$ cat config.mk
export PLATFORM = ihp-sg13g2
export DESIGN_NAME = mem_bus_arbiter
export DESIGN_NICKNAME = d
export VERILOG_FILES = /design/src/rtl/mem_bus_arbiter_pkg.sv /design/src/rtl/mem_bus_arbiter_watchdog.sv /design/src/rtl/mem_bus_arbiter.sv
export SDC_FILE = /design/constraint.sdc
export NUM_CORES = 1
export LEC_CHECK = 0
export BUFFER_PORTS_ARGS = -buffer_cell sg13g2_buf_2
export CAP_MARGIN = 20
export CELL_PAD_IN_SITES_DETAIL_PLACEMENT = 1
export CELL_PAD_IN_SITES_GLOBAL_PLACEMENT = 1
export CORE_MARGIN = 25
export CORE_UTILIZATION = 30
export DETAILED_ROUTE_END_ITERATION = 8
export PLACE_DENSITY_LB_ADDON = 0.08
export SETUP_SLACK_MARGIN = 0.2
export SKIP_CTS_REPAIR_TIMING = 1
export SYNTH_ARGS = -nofsm -noshare
export SYNTH_HDL_FRONTEND = slang
export SYNTH_SLANG_ARGS = --single-unit
$ cat constraint.sdc
create_clock -name clock -period 3.38 [get_ports clock]
set_clock_uncertainty 0.15 [all_clocks]
set_input_delay 0.676 -clock clock [delete_from_list [all_inputs] [get_ports clock]]
set_output_delay 0.676 -clock clock [all_outputs]
set_load 0.005 [all_outputs]
$ cat src/rtl/mem_bus_arbiter_pkg.sv
// Shared types and bus widths for the IF/MEM external memory bus arbiter.
// Both masters use the same address/data widths.
package mem_bus_arbiter_pkg;

  localparam int MEM_ADDR_W = 32;
  localparam int MEM_DATA_W = 32;
  localparam int MEM_SEL_W  = 4;

  localparam logic [MEM_SEL_W-1:0] IF_SEL = 4'b1111;

  typedef enum logic [1:0] {
    ARB_IDLE      = 2'd0,
    ARB_GRANT_IF  = 2'd1,
    ARB_GRANT_MEM = 2'd2
  } arb_state_e;

endpackage

$ cat src/rtl/mem_bus_arbiter_watchdog.sv
// Per-transaction cycle counter; expired_o flags the last permitted wait cycle.
// The counter is held at zero while clear_i is high and advances only when enabled.
module mem_bus_arbiter_watchdog #(
  parameter int TIMEOUT_CYCLES = 16,
  parameter int COUNT_WIDTH    = 5
) (
  input  logic clock,
  input  logic reset,
  input  logic clear_i,
  input  logic enable_i,
  output logic expired_o
);

  logic [COUNT_WIDTH-1:0] count_q;
  logic [COUNT_WIDTH-1:0] count_d;

  always_comb begin
    count_d = count_q;
    if (clear_i) begin
      count_d = '0;
    end else if (enable_i) begin
      count_d = count_q + 1'b1;
    end
  end

  always_ff @(posedge clock or posedge reset) begin
    if (reset) begin
      count_q <= '0;
    end else begin
      count_q <= count_d;
    end
  end

  assign expired_o = (count_q == COUNT_WIDTH'(TIMEOUT_CYCLES - 1));

endmodule

$ cat src/rtl/mem_bus_arbiter.sv
// Shares one req/ack memory bus between instruction fetch and data access.
// MEM has fixed priority; a watchdog aborts grants the slave never acknowledges.
module mem_bus_arbiter
  import mem_bus_arbiter_pkg::*;
#(
  parameter int TIMEOUT_CYCLES = 16,
  parameter int COUNT_WIDTH    = 5
) (
  input  logic                  clock,
  input  logic                  reset,
  input  logic                  if_req,
  input  logic [MEM_ADDR_W-1:0] if_addr,
  output logic [MEM_DATA_W-1:0] if_rdata,
  output logic                  if_ready,
  output logic                  if_error,
  output logic                  stall_from_if,
  input  logic                  mem_req,
  input  logic                  mem_we,
  input  logic [MEM_ADDR_W-1:0] mem_addr,
  input  logic [MEM_SEL_W-1:0]  mem_sel,
  input  logic [MEM_DATA_W-1:0] mem_wdata,
  output logic [MEM_DATA_W-1:0] mem_rdata,
  output logic                  mem_ready,
  output logic                  mem_error,
  output logic                  stall_from_mem,
  output logic                  bus_req,
  output logic                  bus_we,
  output logic [MEM_ADDR_W-1:0] bus_addr,
  output logic [MEM_SEL_W-1:0]  bus_sel,
  output logic [MEM_DATA_W-1:0] bus_wdata,
  input  logic [MEM_DATA_W-1:0] bus_rdata,
  input  logic                  bus_ack,
  output logic [1:0]            arb_state
);

  arb_state_e state_q, state_d;
  logic bus_req_q, bus_req_d, bus_we_q, bus_we_d;
  logic [MEM_ADDR_W-1:0] bus_addr_q, bus_addr_d;
  logic [MEM_SEL_W-1:0]  bus_sel_q, bus_sel_d;
  logic [MEM_DATA_W-1:0] bus_wdata_q, bus_wdata_d;
  logic [MEM_DATA_W-1:0] if_rdata_q, if_rdata_d, mem_rdata_q, mem_rdata_d;
  logic if_ready_q, if_ready_d, if_error_q, if_error_d;
  logic mem_ready_q, mem_ready_d, mem_error_q, mem_error_d;
  logic wd_clear, wd_enable, wd_expired;
  logic eff_if, eff_mem;

  // A master's request is ignored in its own ready cycle: the pipeline consumes
  // the result on that edge, so the held request is already satisfied.
  assign eff_mem = mem_req && !mem_ready_q;
  assign eff_if  = if_req && !if_ready_q;

  mem_bus_arbiter_watchdog #(
    .TIMEOUT_CYCLES(TIMEOUT_CYCLES),
    .COUNT_WIDTH   (COUNT_WIDTH)
  ) u_watchdog (
    .clock    (clock),
    .reset    (reset),
    .clear_i  (wd_clear),
    .enable_i (wd_enable),
    .expired_o(wd_expired)
  );

  always_comb begin
    state_d     = state_q;
    bus_req_d   = bus_req_q;
    bus_we_d    = bus_we_q;
    bus_addr_d  = bus_addr_q;
    bus_sel_d   = bus_sel_q;
    bus_wdata_d = bus_wdata_q;
    if_rdata_d  = if_rdata_q;
    mem_rdata_d = mem_rdata_q;
    if_ready_d  = 1'b0;
    if_error_d  = 1'b0;
    mem_ready_d = 1'b0;
    mem_error_d = 1'b0;
    wd_clear    = 1'b0;
    wd_enable   = 1'b0;
    case (state_q)
      ARB_IDLE: begin
        wd_clear = 1'b1;
        if (eff_mem) begin
          state_d     = ARB_GRANT_MEM;
          bus_req_d   = 1'b1;
          bus_we_d    = mem_we;
          bus_addr_d  = mem_addr;
          bus_sel_d   = mem_sel;
          bus_wdata_d = mem_wdata;
        end else if (eff_if) begin
          state_d     = ARB_GRANT_IF;
          bus_req_d   = 1'b1;
          bus_we_d    = 1'b0;
          bus_addr_d  = if_addr;
          bus_sel_d   = IF_SEL;
          bus_wdata_d = '0;
        end
      end
      ARB_GRANT_IF, ARB_GRANT_MEM: begin
        if (bus_ack) begin
          state_d   = ARB_IDLE;
          bus_req_d = 1'b0;
          if (state_q == ARB_GRANT_IF) begin
            if_rdata_d = bus_rdata;
            if_ready_d = 1'b1;
          end else begin
            mem_ready_d = 1'b1;
            if (!bus_we_q) mem_rdata_d = bus_rdata;
          end
        end else if (wd_expired) begin
          state_d   = ARB_IDLE;
          bus_req_d = 1'b0;
          if (state_q == ARB_GRANT_IF) begin
            if_rdata_d = '0;
            if_ready_d = 1'b1;
            if_error_d = 1'b1;
          end else begin
            mem_rdata_d = '0;
            mem_ready_d = 1'b1;
            mem_error_d = 1'b1;
          end
        end else begin
          wd_enable = 1'b1;
        end
      end
      default: state_d = ARB_IDLE;
    endcase
  end

  always_ff @(posedge clock or posedge reset) begin
    if (reset) begin
      state_q     <= ARB_IDLE;
      bus_req_q   <= 1'b0;
      bus_we_q    <= 1'b0;
      bus_addr_q  <= '0;
      bus_sel_q   <= '0;
      bus_wdata_q <= '0;
      if_rdata_q  <= '0;
      mem_rdata_q <= '0;
      if_ready_q  <= 1'b0;
      if_error_q  <= 1'b0;
      mem_ready_q <= 1'b0;
      mem_error_q <= 1'b0;
    end else begin
      state_q     <= state_d;
      bus_req_q   <= bus_req_d;
      bus_we_q    <= bus_we_d;
      bus_addr_q  <= bus_addr_d;
      bus_sel_q   <= bus_sel_d;
      bus_wdata_q <= bus_wdata_d;
      if_rdata_q  <= if_rdata_d;
      mem_rdata_q <= mem_rdata_d;
      if_ready_q  <= if_ready_d;
      if_error_q  <= if_error_d;
      mem_ready_q <= mem_ready_d;
      mem_error_q <= mem_error_d;
    end
  end

  assign bus_req        = bus_req_q;
  assign bus_we         = bus_we_q;
  assign bus_addr       = bus_addr_q;
  assign bus_sel        = bus_sel_q;
  assign bus_wdata      = bus_wdata_q;
  assign if_rdata       = if_rdata_q;
  assign if_ready       = if_ready_q;
  assign if_error       = if_error_q;
  assign mem_rdata      = mem_rdata_q;
  assign mem_ready      = mem_ready_q;
  assign mem_error      = mem_error_q;
  assign stall_from_if  = if_req && !if_ready_q;
  assign stall_from_mem = mem_req && !mem_ready_q;
  assign arb_state      = state_q;

endmodule

$ cat ihp-sg13g2_excerpts/config.mk
# Excerpt of ihp-sg13g2/config.mk
# A value set with ?= is a default, which the design's own settings replace.
export DONT_USE_CELLS += \
sg13g2_lgcp_1 \
sg13g2_sighold \
sg13g2_slgcp_1 \
sg13g2_dfrbp_2
export MIN_ROUTING_LAYER    ?= Metal2
export MAX_ROUTING_LAYER    ?= Metal5
$ cat ihp-sg13g2_excerpts/tech.lef
# Excerpt of ihp-sg13g2/lef/sg13g2_tech.lef
LAYER Metal1
  TYPE ROUTING ;
  DIRECTION HORIZONTAL ;
  PITCH 0.42 ;
  WIDTH 0.16 ;
END Metal1
LAYER Metal2
  TYPE ROUTING ;
  DIRECTION VERTICAL ;
  PITCH 0.48 ;
  WIDTH 0.20 ;
END Metal2
LAYER Metal3
  TYPE ROUTING ;
  DIRECTION HORIZONTAL ;
  PITCH 0.42 ;
  WIDTH 0.20 ;
END Metal3
LAYER Metal4
  TYPE ROUTING ;
  DIRECTION VERTICAL ;
  PITCH 0.48 ;
  WIDTH 0.20 ;
END Metal4
LAYER Metal5
  TYPE ROUTING ;
  DIRECTION HORIZONTAL ;
  PITCH 0.42 ;
  WIDTH 0.20 ;
END Metal5
# Excerpt of ihp-sg13g2/lef/sg13g2_stdcell.lef
SITE CoreSite
  CLASS CORE ;
  SIZE 0.48 BY 3.78 ;
END CoreSite
$ cat ihp-sg13g2_excerpts/setRC.tcl
# Excerpt of ihp-sg13g2/setRC.tcl
# kohm/um and pF/um, for estimates until the routed wires are extracted.
set_layer_rc -layer Metal2 -resistance 2.53519E-03 -capacitance 1.69121E-04
set_layer_rc -layer Metal3 -resistance 1.54329E-03 -capacitance 1.82832E-04
set_layer_rc -layer Metal4 -resistance 6.31424E-04 -capacitance 1.66454E-04
set_layer_rc -layer Metal5 -resistance 6.84051E-04 -capacitance 8.57431E-05
set_wire_rc -signal -resistance 2.07259E-03 -capacitance 1.73072E-04
set_wire_rc -clock -resistance 2.48603E-03 -capacitance 1.44812E-04
$ cat ihp-sg13g2_excerpts/cells.lib
/* An excerpt, not the whole library; the values are those that the flow read. It holds, for a
   selection of cell families, the type with the most total area after synthesis. It also covers
   part of the worst setup path after layout. Delay tables are given for some arcs of that path, cut
   to the rows and columns near its slews and loads. Where several tables fit an arc's edges, the
   slowest sets its delay; tables that set no delay on this path are left out. Further tables are
   examples, with their first few index points only. Everything else is left out. */
/* ihp-sg13g2/lib/sg13g2_stdcell_typ_1p20V_25C.lib */
library (sg13g2_stdcell_typ_1p20V_25C) {
  delay_model : table_lookup;
  capacitive_load_unit (1,pf);
  leakage_power_unit : "1pW";
  time_unit : "1ns";
  voltage_unit : "1V";
  nom_temperature : 25;
  nom_voltage : 1.2;
  operating_conditions (sg13g2_stdcell_typ_1p20V_25C) {
    process : 1;
    temperature : 25;
    voltage : 1.2;
  }
  lu_table_template (TIMING_DELAY_7x7ds1) {
    variable_1 : input_net_transition;
    variable_2 : total_output_net_capacitance;
  }
  power_lut_template (passive_POWER_7x1ds1) {
    variable_1 : input_transition_time;
  }
  cell (sg13g2_a21o_1) {
    area : 12.7008;
    cell_leakage_power : 158.296;
    pin (X) {
      direction : "output";
      function : "((A1*A2)+B1)";
    }
    pin (A1) {
      direction : "input";
      capacitance : 0.00271758;
      rise_capacitance : 0.00270998;
      fall_capacitance : 0.00272519;
    }
    pin (A2) {
      direction : "input";
      capacitance : 0.00280734;
      rise_capacitance : 0.00285139;
      fall_capacitance : 0.00276328;
    }
    pin (B1) {
      direction : "input";
      capacitance : 0.00263163;
      rise_capacitance : 0.00269596;
      fall_capacitance : 0.00256731;
    }
  }
  cell (sg13g2_buf_1) {
    area : 7.2576;
    pin (X) {
      direction : "output";
      function : "A";
      timing () {
        related_pin : "A";
        timing_sense : positive_unate;
        timing_type : combinational;
        cell_rise (TIMING_DELAY_7x7ds1) {
          index_1 ("0.0186, 0.0966, 0.174, 0.3294");
          index_2 ("0.039, 0.0648, 0.108");
          values ( \
            "0.158891, 0.230819, 0.350969", \
            "0.192875, 0.26469, 0.385024", \
            "0.214343, 0.286279, 0.406452", \
            "0.246186, 0.317797, 0.437829" \
          );
        }
      }
    }
    pin (A) {
      direction : "input";
      capacitance : 0.00226339;
      rise_capacitance : 0.00229273;
      fall_capacitance : 0.00223405;
    }
  }
  cell (sg13g2_buf_2) {
    area : 9.072;
    pin (X) {
      direction : "output";
      function : "A";
      timing () {
        related_pin : "A";
        timing_sense : positive_unate;
        timing_type : combinational;
        cell_rise (TIMING_DELAY_7x7ds1) {
          index_1 ("0.0186, 0.0966");
          index_2 ("0.001, 0.0468, 0.078");
          values ( \
            "0.0560683, 0.126202, 0.169967", \
            "0.0935084, 0.164723, 0.20844" \
          );
        }
      }
    }
    pin (A) {
      direction : "input";
      capacitance : 0.00261926;
      rise_capacitance : 0.002663;
      fall_capacitance : 0.00257552;
    }
  }
  cell (sg13g2_dfrbpq_1) {
    area : 48.9888;
    cell_leakage_power : 510.516;
    pin (Q) {
      direction : "output";
      function : "IQ";
    }
    pin (CLK) {
      direction : "input";
      capacitance : 0.00276968;
      rise_capacitance : 0.00296935;
      fall_capacitance : 0.00253673;
      internal_power () {
        rise_power (passive_POWER_7x1ds1) {
          index_1 ("0.0186, 0.0966");
          values ( \
            "0.0110468, 0.0106605" \
          );
        }
      }
    }
    pin (D) {
      direction : "input";
      capacitance : 0.00141962;
      rise_capacitance : 0.00140953;
      fall_capacitance : 0.00142972;
    }
    pin (RESET_B) {
      direction : "input";
      capacitance : 0.00508666;
      rise_capacitance : 0.00509659;
      fall_capacitance : 0.00507838;
    }
    ff (IQ,IQN) {
      clear : "RESET_B'";
      clocked_on : "CLK";
      next_state : "D";
    }
  }
  cell (sg13g2_inv_1) {
    area : 5.4432;
    cell_leakage_power : 63.0032;
    pin (Y) {
      direction : "output";
      function : "!(A)";
    }
    pin (A) {
      direction : "input";
      capacitance : 0.00286745;
      rise_capacitance : 0.0029192;
      fall_capacitance : 0.00281571;
    }
  }
  cell (sg13g2_mux2_1) {
    area : 18.144;
    cell_leakage_power : 246.339;
    pin (X) {
      direction : "output";
      function : "(!S*A0)+(S*A1)";
      timing () {
        related_pin : "A0";
        timing_sense : positive_unate;
        timing_type : combinational;
        cell_fall (TIMING_DELAY_7x7ds1) {
          index_1 ("0.0186, 0.0966");
          index_2 ("0.001, 0.0234, 0.039");
          values ( \
            "0.0971854, 0.171616, 0.209093", \
            "0.128783, 0.204304, 0.241968" \
          );
        }
      }
      timing () {
        related_pin : "S";
        timing_sense : negative_unate;
        timing_type : combinational;
        when : "(A0 * !A1)";
        cell_fall (TIMING_DELAY_7x7ds1) {
          index_1 ("0.0966, 0.174, 0.3294");
          index_2 ("0.001, 0.0234");
          values ( \
            "0.171992, 0.237997", \
            "0.193266, 0.259153", \
            "0.223782, 0.289763" \
          );
        }
      }
    }
    pin (A0) {
      direction : "input";
      capacitance : 0.00278055;
      rise_capacitance : 0.00282301;
      fall_capacitance : 0.00273808;
    }
    pin (A1) {
      direction : "input";
      capacitance : 0.00288461;
      rise_capacitance : 0.0029269;
      fall_capacitance : 0.00284232;
    }
    pin (S) {
      direction : "input";
      capacitance : 0.00505031;
      rise_capacitance : 0.00509659;
      fall_capacitance : 0.00500403;
    }
  }
  cell (sg13g2_nand3_1) {
    area : 9.072;
    cell_leakage_power : 87.1848;
    pin (Y) {
      direction : "output";
      function : "!(A*B*C)";
    }
    pin (A) {
      direction : "input";
      capacitance : 0.00287977;
      rise_capacitance : 0.00291574;
      fall_capacitance : 0.0028438;
    }
    pin (B) {
      direction : "input";
      capacitance : 0.00300949;
      rise_capacitance : 0.00311491;
      fall_capacitance : 0.00290407;
    }
    pin (C) {
      direction : "input";
      capacitance : 0.00297917;
      rise_capacitance : 0.00310025;
      fall_capacitance : 0.00285809;
    }
  }
  cell (sg13g2_nor2b_1) {
    area : 9.072;
    pin (Y) {
      direction : "output";
      function : "!(A+!B_N)";
      timing () {
        related_pin : "B_N";
        timing_sense : positive_unate;
        timing_type : combinational;
        cell_rise (TIMING_DELAY_7x7ds1) {
          index_1 ("0.0186, 0.0966");
          index_2 ("0.001, 0.0234, 0.039");
          values ( \
            "0.0718906, 0.203199, 0.292994", \
            "0.105429, 0.236985, 0.327056" \
          );
        }
      }
    }
    pin (A) {
      direction : "input";
      capacitance : 0.00292348;
      rise_capacitance : 0.00299738;
      fall_capacitance : 0.00284958;
    }
    pin (B_N) {
      direction : "input";
      capacitance : 0.00226593;
      rise_capacitance : 0.00229613;
      fall_capacitance : 0.00223574;
    }
  }
}
# --- After elaboration in Yosys (flattened, before gate mapping) ---
# Cells that the tools add are included.
totals:
  regBits: 145
  out_inout_bits: 142
  input_bits: 138
  wordCells: 81
classes:
  bitwise: 1
  n_reduce_logical: 15
  mux: 45
  n_addsub: 1
  n_eq_ne: 6
ops:
  columns: ["cell", "n"]
  rows:
  - ["$mux W32", 13]
  - ["$mux W1", 22]
  - ["$mux W5", 2]
  - ["$mux W2", 4]
  - ["$mux W4", 2]
  - ["$reduce_bool A2 Y1", 4]
  - ["$reduce_and A3 Y1", 2]
  - ["$add A5 B1 Y5 const B", 1]
  - ["$eq A5 B4 Y1 const B", 1]
  - ["$pmux W2 S2", 1]
  - ["$reduce_and A2 Y1", 2]
  - ["$reduce_and A4 Y1", 1]
  - ["$ne A3 B2 Y1 const B", 1]
  - ["$ne A3 B3 Y1 const B", 1]
  - ["$eq A2 B1 Y1 const B", 1]
  - ["$eq A2 B2 Y1 const B", 1]
  - ["$logic_and A1 B1 Y1", 2]
  - ["$logic_not A1 Y1", 2]
  - ["$logic_not A2 Y1", 1]
  - ["$ne A2 B2 Y1 const B", 1]
  - ["$pmux W1 S2", 1]
  - ["$reduce_or A2 Y1", 1]
  - ["$not A1 Y1", 1]

# --- Logic depth before layout (Yosys ltp) ---
depth:
  ltp_word: 6
  mapped_depth: 7
  depth_no_buf: 4

# --- Cells and area by module ---
# Synthesis repeated with hierarchy kept, for this count alone.
hier_totals:
  cells_unflattened: 568
  hier_area_um2: 11682.8
modules_own_cells:
  columns: ["mod", "cells_per_inst", "seq_area_each_um2", "instances", "area_per_inst_um2"]
  rows:
  - ["mem_bus_arbiter", 545, 6858.4, 1, 11263.6]
  - ["mem_bus_arbiter_watchdog", 23, 244.9, 1, 419.1]

# --- Least setup slack after synthesis ---
# No wires, ideal clock.
synth_path:
  path_kind: "input-to-output"
  startpoint: "input port mem_req"
  endpoint: "output port stall_from_mem"
  setup_slack_ps: 1516
  t_arrival_ps: 1038
  stages: 3
  t_required_ps: 2554
  path_cell_list: "nor2b_1 > buf_2 > buf_2"
synth_between:
  elab_chain_cells: 1
synth_lines:
  columns: ["item", "line_no", "rtl"]
  rows:
  - ["start: declaration", "mem_bus_arbiter.sv:17", "input logic mem_req,"]
  - ["$logic_and A1 B1 Y1", "mem_bus_arbiter.sv:170", "assign stall_from_mem = mem_req && !mem_ready_q;"]
  - ["end: declaration", "mem_bus_arbiter.sv:25", "output logic stall_from_mem,"]
# No other way between the ends.

# --- Worst setup path after layout ---
layout_path:
  startpoint: "input port mem_req"
  endpoint: "register bus_addr_q[25] (netlist: bus_addr[25])"
layout_between:
  elab_chain_cells: 3
  elab_cells_between_ends: 4
  classes_between: "mux: 1; reduce/logical: 3"
layout_lines:
  columns: ["item", "line_no", "rtl"]
  rows:
  - ["$logic_and A1 B1 Y1 (*)", "mem_bus_arbiter.sv:49", "assign eff_mem = mem_req && !mem_ready_q;"]
  - ["$reduce_bool A2 Y1 (no source line)", null, null]
  - ["$reduce_and A2 Y1 (no source line)", null, null]
  - ["end signal: assignment", "mem_bus_arbiter.sv:146", "bus_addr_q <= bus_addr_d;"]
  - ["end: declaration", "mem_bus_arbiter.sv:38", "logic [MEM_ADDR_W-1:0] bus_addr_q, bus_addr_d;"]
# Every way passes the cells marked *; elsewhere a longest branch is shown, timed or not.
# A chain may end at the register's enable or synchronous reset.

# --- Cells and area after synthesis, for the excerpt's cell types ---
synth_cell_usage:
  columns: ["lib_cell", "n", "total_area_um2"]
  rows:
  - ["dfrbpq_1", 145, 7103.4]
  - ["mux2_1", 64, 1161.2]
  - ["nand3_1", 63, 571.5]
  - ["inv_1", 81, 440.9]
  - ["a21o_1", 33, 419.1]
  - ["buf_2", 18, 163.3]
  - ["buf_1", 14, 101.6]
  - ["nor2b_1", 4, 36.3]
  - ["types not in the excerpt (17)", 194, 1945.4]
  - ["all cells", 616, 11942.8]

# --- Worst setup path after layout, arc by arc ---
# Extracted parasitics: loads include the wires, and delays are computed at the effective capacitance, not at the whole load.
layout_path_start:
  path_kind: "input-to-reg"
  input_arrival_ns: 0.6760
layout_arcs:
  columns: ["lib_cell", "pins", "edges", "wire_delay_in_ns", "in_slew_ns", "load_cap_pF", "cell_delay_ns"]
  rows:
  - ["buf_2", "A to X", "rise to rise", 0.0002, 0.0004, 0.0037, 0.0514]
  - ["nor2b_1", "B_N to Y", "rise to rise", 0.0000, 0.0190, 0.0153, 0.1557]
  - ["buf_1", "A to X", "rise to rise", 0.0002, 0.1440, 0.0446, 0.2213]
  - ["buf_1", "A to X", "rise to rise", 0.0007, 0.1869, 0.0494, 0.2452]
  - ["buf_1", "A to X", "rise to rise", 0.0012, 0.2063, 0.0555, 0.2661]
  - ["mux2_1", "S to X", "rise to fall", 0.0015, 0.2306, 0.0068, 0.2215]
  - ["mux2_1", "A0 to X", "fall to fall", 0.0001, 0.0444, 0.0044, 0.1190]
layout_capture:
  t_arrival_ns: 1.9602
  t_required_ns: 3.4774
  setup_slack_ns: 1.5172

==> results.json <==
{
  "critPathSlowestCell": "buf_1",
  "status": "finished with violations",
  "viasPerCell": 5.66,
  "vdd_drop_max_v": 0.00849,
  "utilization": 0.414,
  "power.switching_mw": 1.85,
  "initial_core_util": 0.306,
  "synth.distinct_cells": 25,
  "grt_max_degree": 17,
  "worstMarginPinSlew_ps": 388,
  "clock_latency_ps": 370,
  "max_slew_margin": 0.845,
  "fmax_ghz": 0.537,
  "diodes": 0,
  "die-area_um2": 62300,
  "fp.dieW_um": 250,
  "num_rows": 52,
  "p_int_mw": 5.74,
  "synthFlopType": "dfrbpq_1",
  "grt_use_total": 0.0745,
  "ys_warn_count": 1,
  "grt_pass1_vias": 6537,
  "sw_frac_of_total": 0.244,
  "post_drt_wl_per_cell_um": 35.8,
  "cp.arrival_ps": 1960,
  "antenna_found_initial": 0,
  "overflow": 0,
  "p_seq_frac": 0.483,
  "ys_seq_area_frac": 0.595,
  "hold_violations": 0,
  "worstPathCellList": "buf_2 > nor2b_1 > buf_1 > buf_1 > buf_1 > mux2_1 > mux2_1",
  "ys_seq_elements": 145,
  "maxCapViolCount": 0,
  "finalCritPeriodShare": 0.551,
  "drv_fanout": 1,
  "area_delta_synth_final_pct": 35.3,
  "clockBufferDepth": 3,
  "fin_nets": 1118,
  "crit_type": "input port to register",
  "synth_nets": 754,
  "cts-buffers-inserted": 49,
  "drv_slew": 0,
  "vias": 5620,
  "drt_iter0_drc": 231,
  "cp-end-kind": "register",
  "path_buf_inv": 4,
  "critical_path.max_stage_delay_ps": 270,
  "grt_pass1_wl_um": 51400,
  "cts_root_buf": "buf_8",
  "place_congestion": 0.595,
  "die_h_um": 250,
  "clkPwrFrac": 0.269,
  "crit_top_cell": "buf_1",
  "hpwl_um": 29300,
  "drt_pre_antenna_iters": 4,
  "static-leakage-power_nw": 1470,
  "core_area_um2": 39100,
  "p_comb_frac": 0.248,
  "path_clk_slew_ps": 20,
  "num_tap_cells": 0,
  "io_buffers": 279,
  "io_pins": 280,
  "tns_ps": 0,
  "failed_checks": "fanout limit",
  "startpoint_type": "input port",
  "cp.required_ps": 3480,
  "rsz0062_at_grt": "false",
  "synthCells": 616,
  "route.detailed.drc": 0,
  "syn_area_um2": 11900,
  "p_per_area_nw_per_um2": 470,
  "cts_sinks": 145,
  "min_period_ps": 1860,
  "cts_htree_levels": 5,
  "cts_tree": "done",
  "drive_gt1_frac": 0.334,
  "setup_viol": 0,
  "routed_wirelength_um": 35600,
  "cp_max_fo": 8,
  "hold_path_class": "register to register",
  "crit_family": "buffers and inverters",
  "ant_nets": 0,
  "syn_avg_cell_area_um2": 19.4,
  "final.fill_count": 2679
}
-- worst paths after layout --
path                                                   to                      from  slack (ps)  cells past startpoint
worst max register to register  bus_wdata[28]$_DFFE_PP0P_  arb_state[1]$_DFFE_PP0P_        1570                      7
min in group asynchronous          bus_sel[1]$_DFFE_PP0P_                     reset         420                      2
worst min-delay path               bus_sel[3]$_DFFE_PP0P_    bus_sel[3]$_DFFE_PP0P_         130                      2
worst max-delay path             bus_addr[25]$_DFFE_PP0P_                   mem_req        1520                      7
worst min register to register     bus_sel[3]$_DFFE_PP0P_    bus_sel[3]$_DFFE_PP0P_         130                      2
max in group asynchronous        if_rdata[26]$_DFFE_PP0P_                     reset        1850                      5
-- metal layers --
metal   up-vias  share of wire  global-route usage  wire, µm
Metal1     2933              -                   -         -
Metal2     2646           0.54               0.182     19300
Metal4        2         0.0050                   0       179
Metal5        -        0.00020                   0         7
Metal3       39           0.45               0.122     16100
-- power groups by stage --
stage / Clock [mW] / Combinational (mW) / Sequential [mW]
6_report: 2.04 / 1.88 / 3.67
5_1_grt: 2.16 / 2.11 / 3.74
4_1_cts: 2.08 / 1.94 / 3.69
2_1_floorplan: 0 / 0.974 / 3.62
3_5_place_dp: 0 / 1.94 / 3.70
3_3_place_gp: 0 / 1.89 / 3.68
-- registers in the layout, indices dropped and copies added, names as in the netlist, 2 cells and up --
register,count
bus_addr,32
bus_sel,4
if_rdata,32
u_watchdog.count_q,5
bus_wdata,32
arb_state,2
mem_rdata,32
-- area by class of cell --
| type | instances | area [µm²] | area share |
|---|---|---|---|
| multi-input combinational | 345 | 3920 | 0.243 |
| timing repair buffer | 358 | 3100 | 0.192 |
| clock inverter | 15 | 81.6 | 0.00505 |
| sequential | 145 | 7100 | 0.440 |
| inverter | 81 | 443 | 0.0274 |
| clock buffer | 49 | 1500 | 0.0931 |
-- cell families after synthesis --
| logic type | after synthesis | share of synthesized area |
|---|---|---|
| buffers and inverters | 126 | 0.0772 |
| muxes | 64 | 0.0972 |
| AOI/OAI and AO/OA | 121 | 0.109 |
| DFF | 145 | 0.595 |
| and+or+nand+nor | 160 | 0.121 |
-- worst min-delay path: cells and delay by family (launching register included) --
kind	cells	cell delay, ps
compound gates	1	40
buf+inv	1	30
flops	1	170
-- layout by cell type, fill, tap and decap left out --
cell      netlist  layout
mux2_1         64      64
and3_1          2       2
buf_8           3      33
dfrbpq_1      145     145
inv_2           0       1
or2_1          31      31
nor2_2          1       1
nand2_1         7       7
nand3b_1        1       1
a21oi_1         4       4
a21o_1         33      33
a221oi_1        4       4
nor2_1          4       4
and2_1         36      36
nand2_2         1       1
nor2b_2         1       1
inv_1          81      95
buf_1          14      79
buf_2          18     279
nor2b_1         4       4
a22oi_1        38      38
nand2b_1        5       5
o21ai_1        42      42
nand3_1        63      63
buf_16          0      16
nor3_1          4       4
-- cells in the mapped netlist (2+ instances only) --
cell | instances | area, µm²
dfrbpq_1 | 145 | 7100
inv_1 | 81 | 441
mux2_1 | 64 | 1160
nand3_1 | 63 | 572
o21ai_1 | 42 | 381
a22oi_1 | 38 | 412
and2_1 | 36 | 327
a21o_1 | 33 | 419
or2_1 | 31 | 281
buf_2 | 18 | 163
buf_1 | 14 | 102
buf_4 | 10 | 145
nand2_1 | 7 | 50.8
nand2b_1 | 5 | 45.4
a21oi_1 | 4 | 36.3
a221oi_1 | 4 | 58.1
nor2_1 | 4 | 29.0
nor2b_1 | 4 | 36.3
nor3_1 | 4 | 36.3
buf_8 | 3 | 70.8
and3_1 | 2 | 25.4
-- through the flow --
step / hold WS (ps) / power [mW] / std cells / instance area, µm² / setup slack, ps
2_1_floorplan: 115 / 4.60 / 616 / 11900 / 1080
3_5_place_dp: 130 / 5.63 / 929 / 14600 / 1130
5_1_grt: 153 / 8.01 / 993 / 16200 / 1380
4_1_cts: 137 / 7.70 / 993 / 16200 / 1500
6_report: 131 / 7.60 / 993 / 16200 / 1520
3_3_place_gp: 126 / 5.57 / 929 / 14600 / 1210
Power figures use the tool's default switching activity.
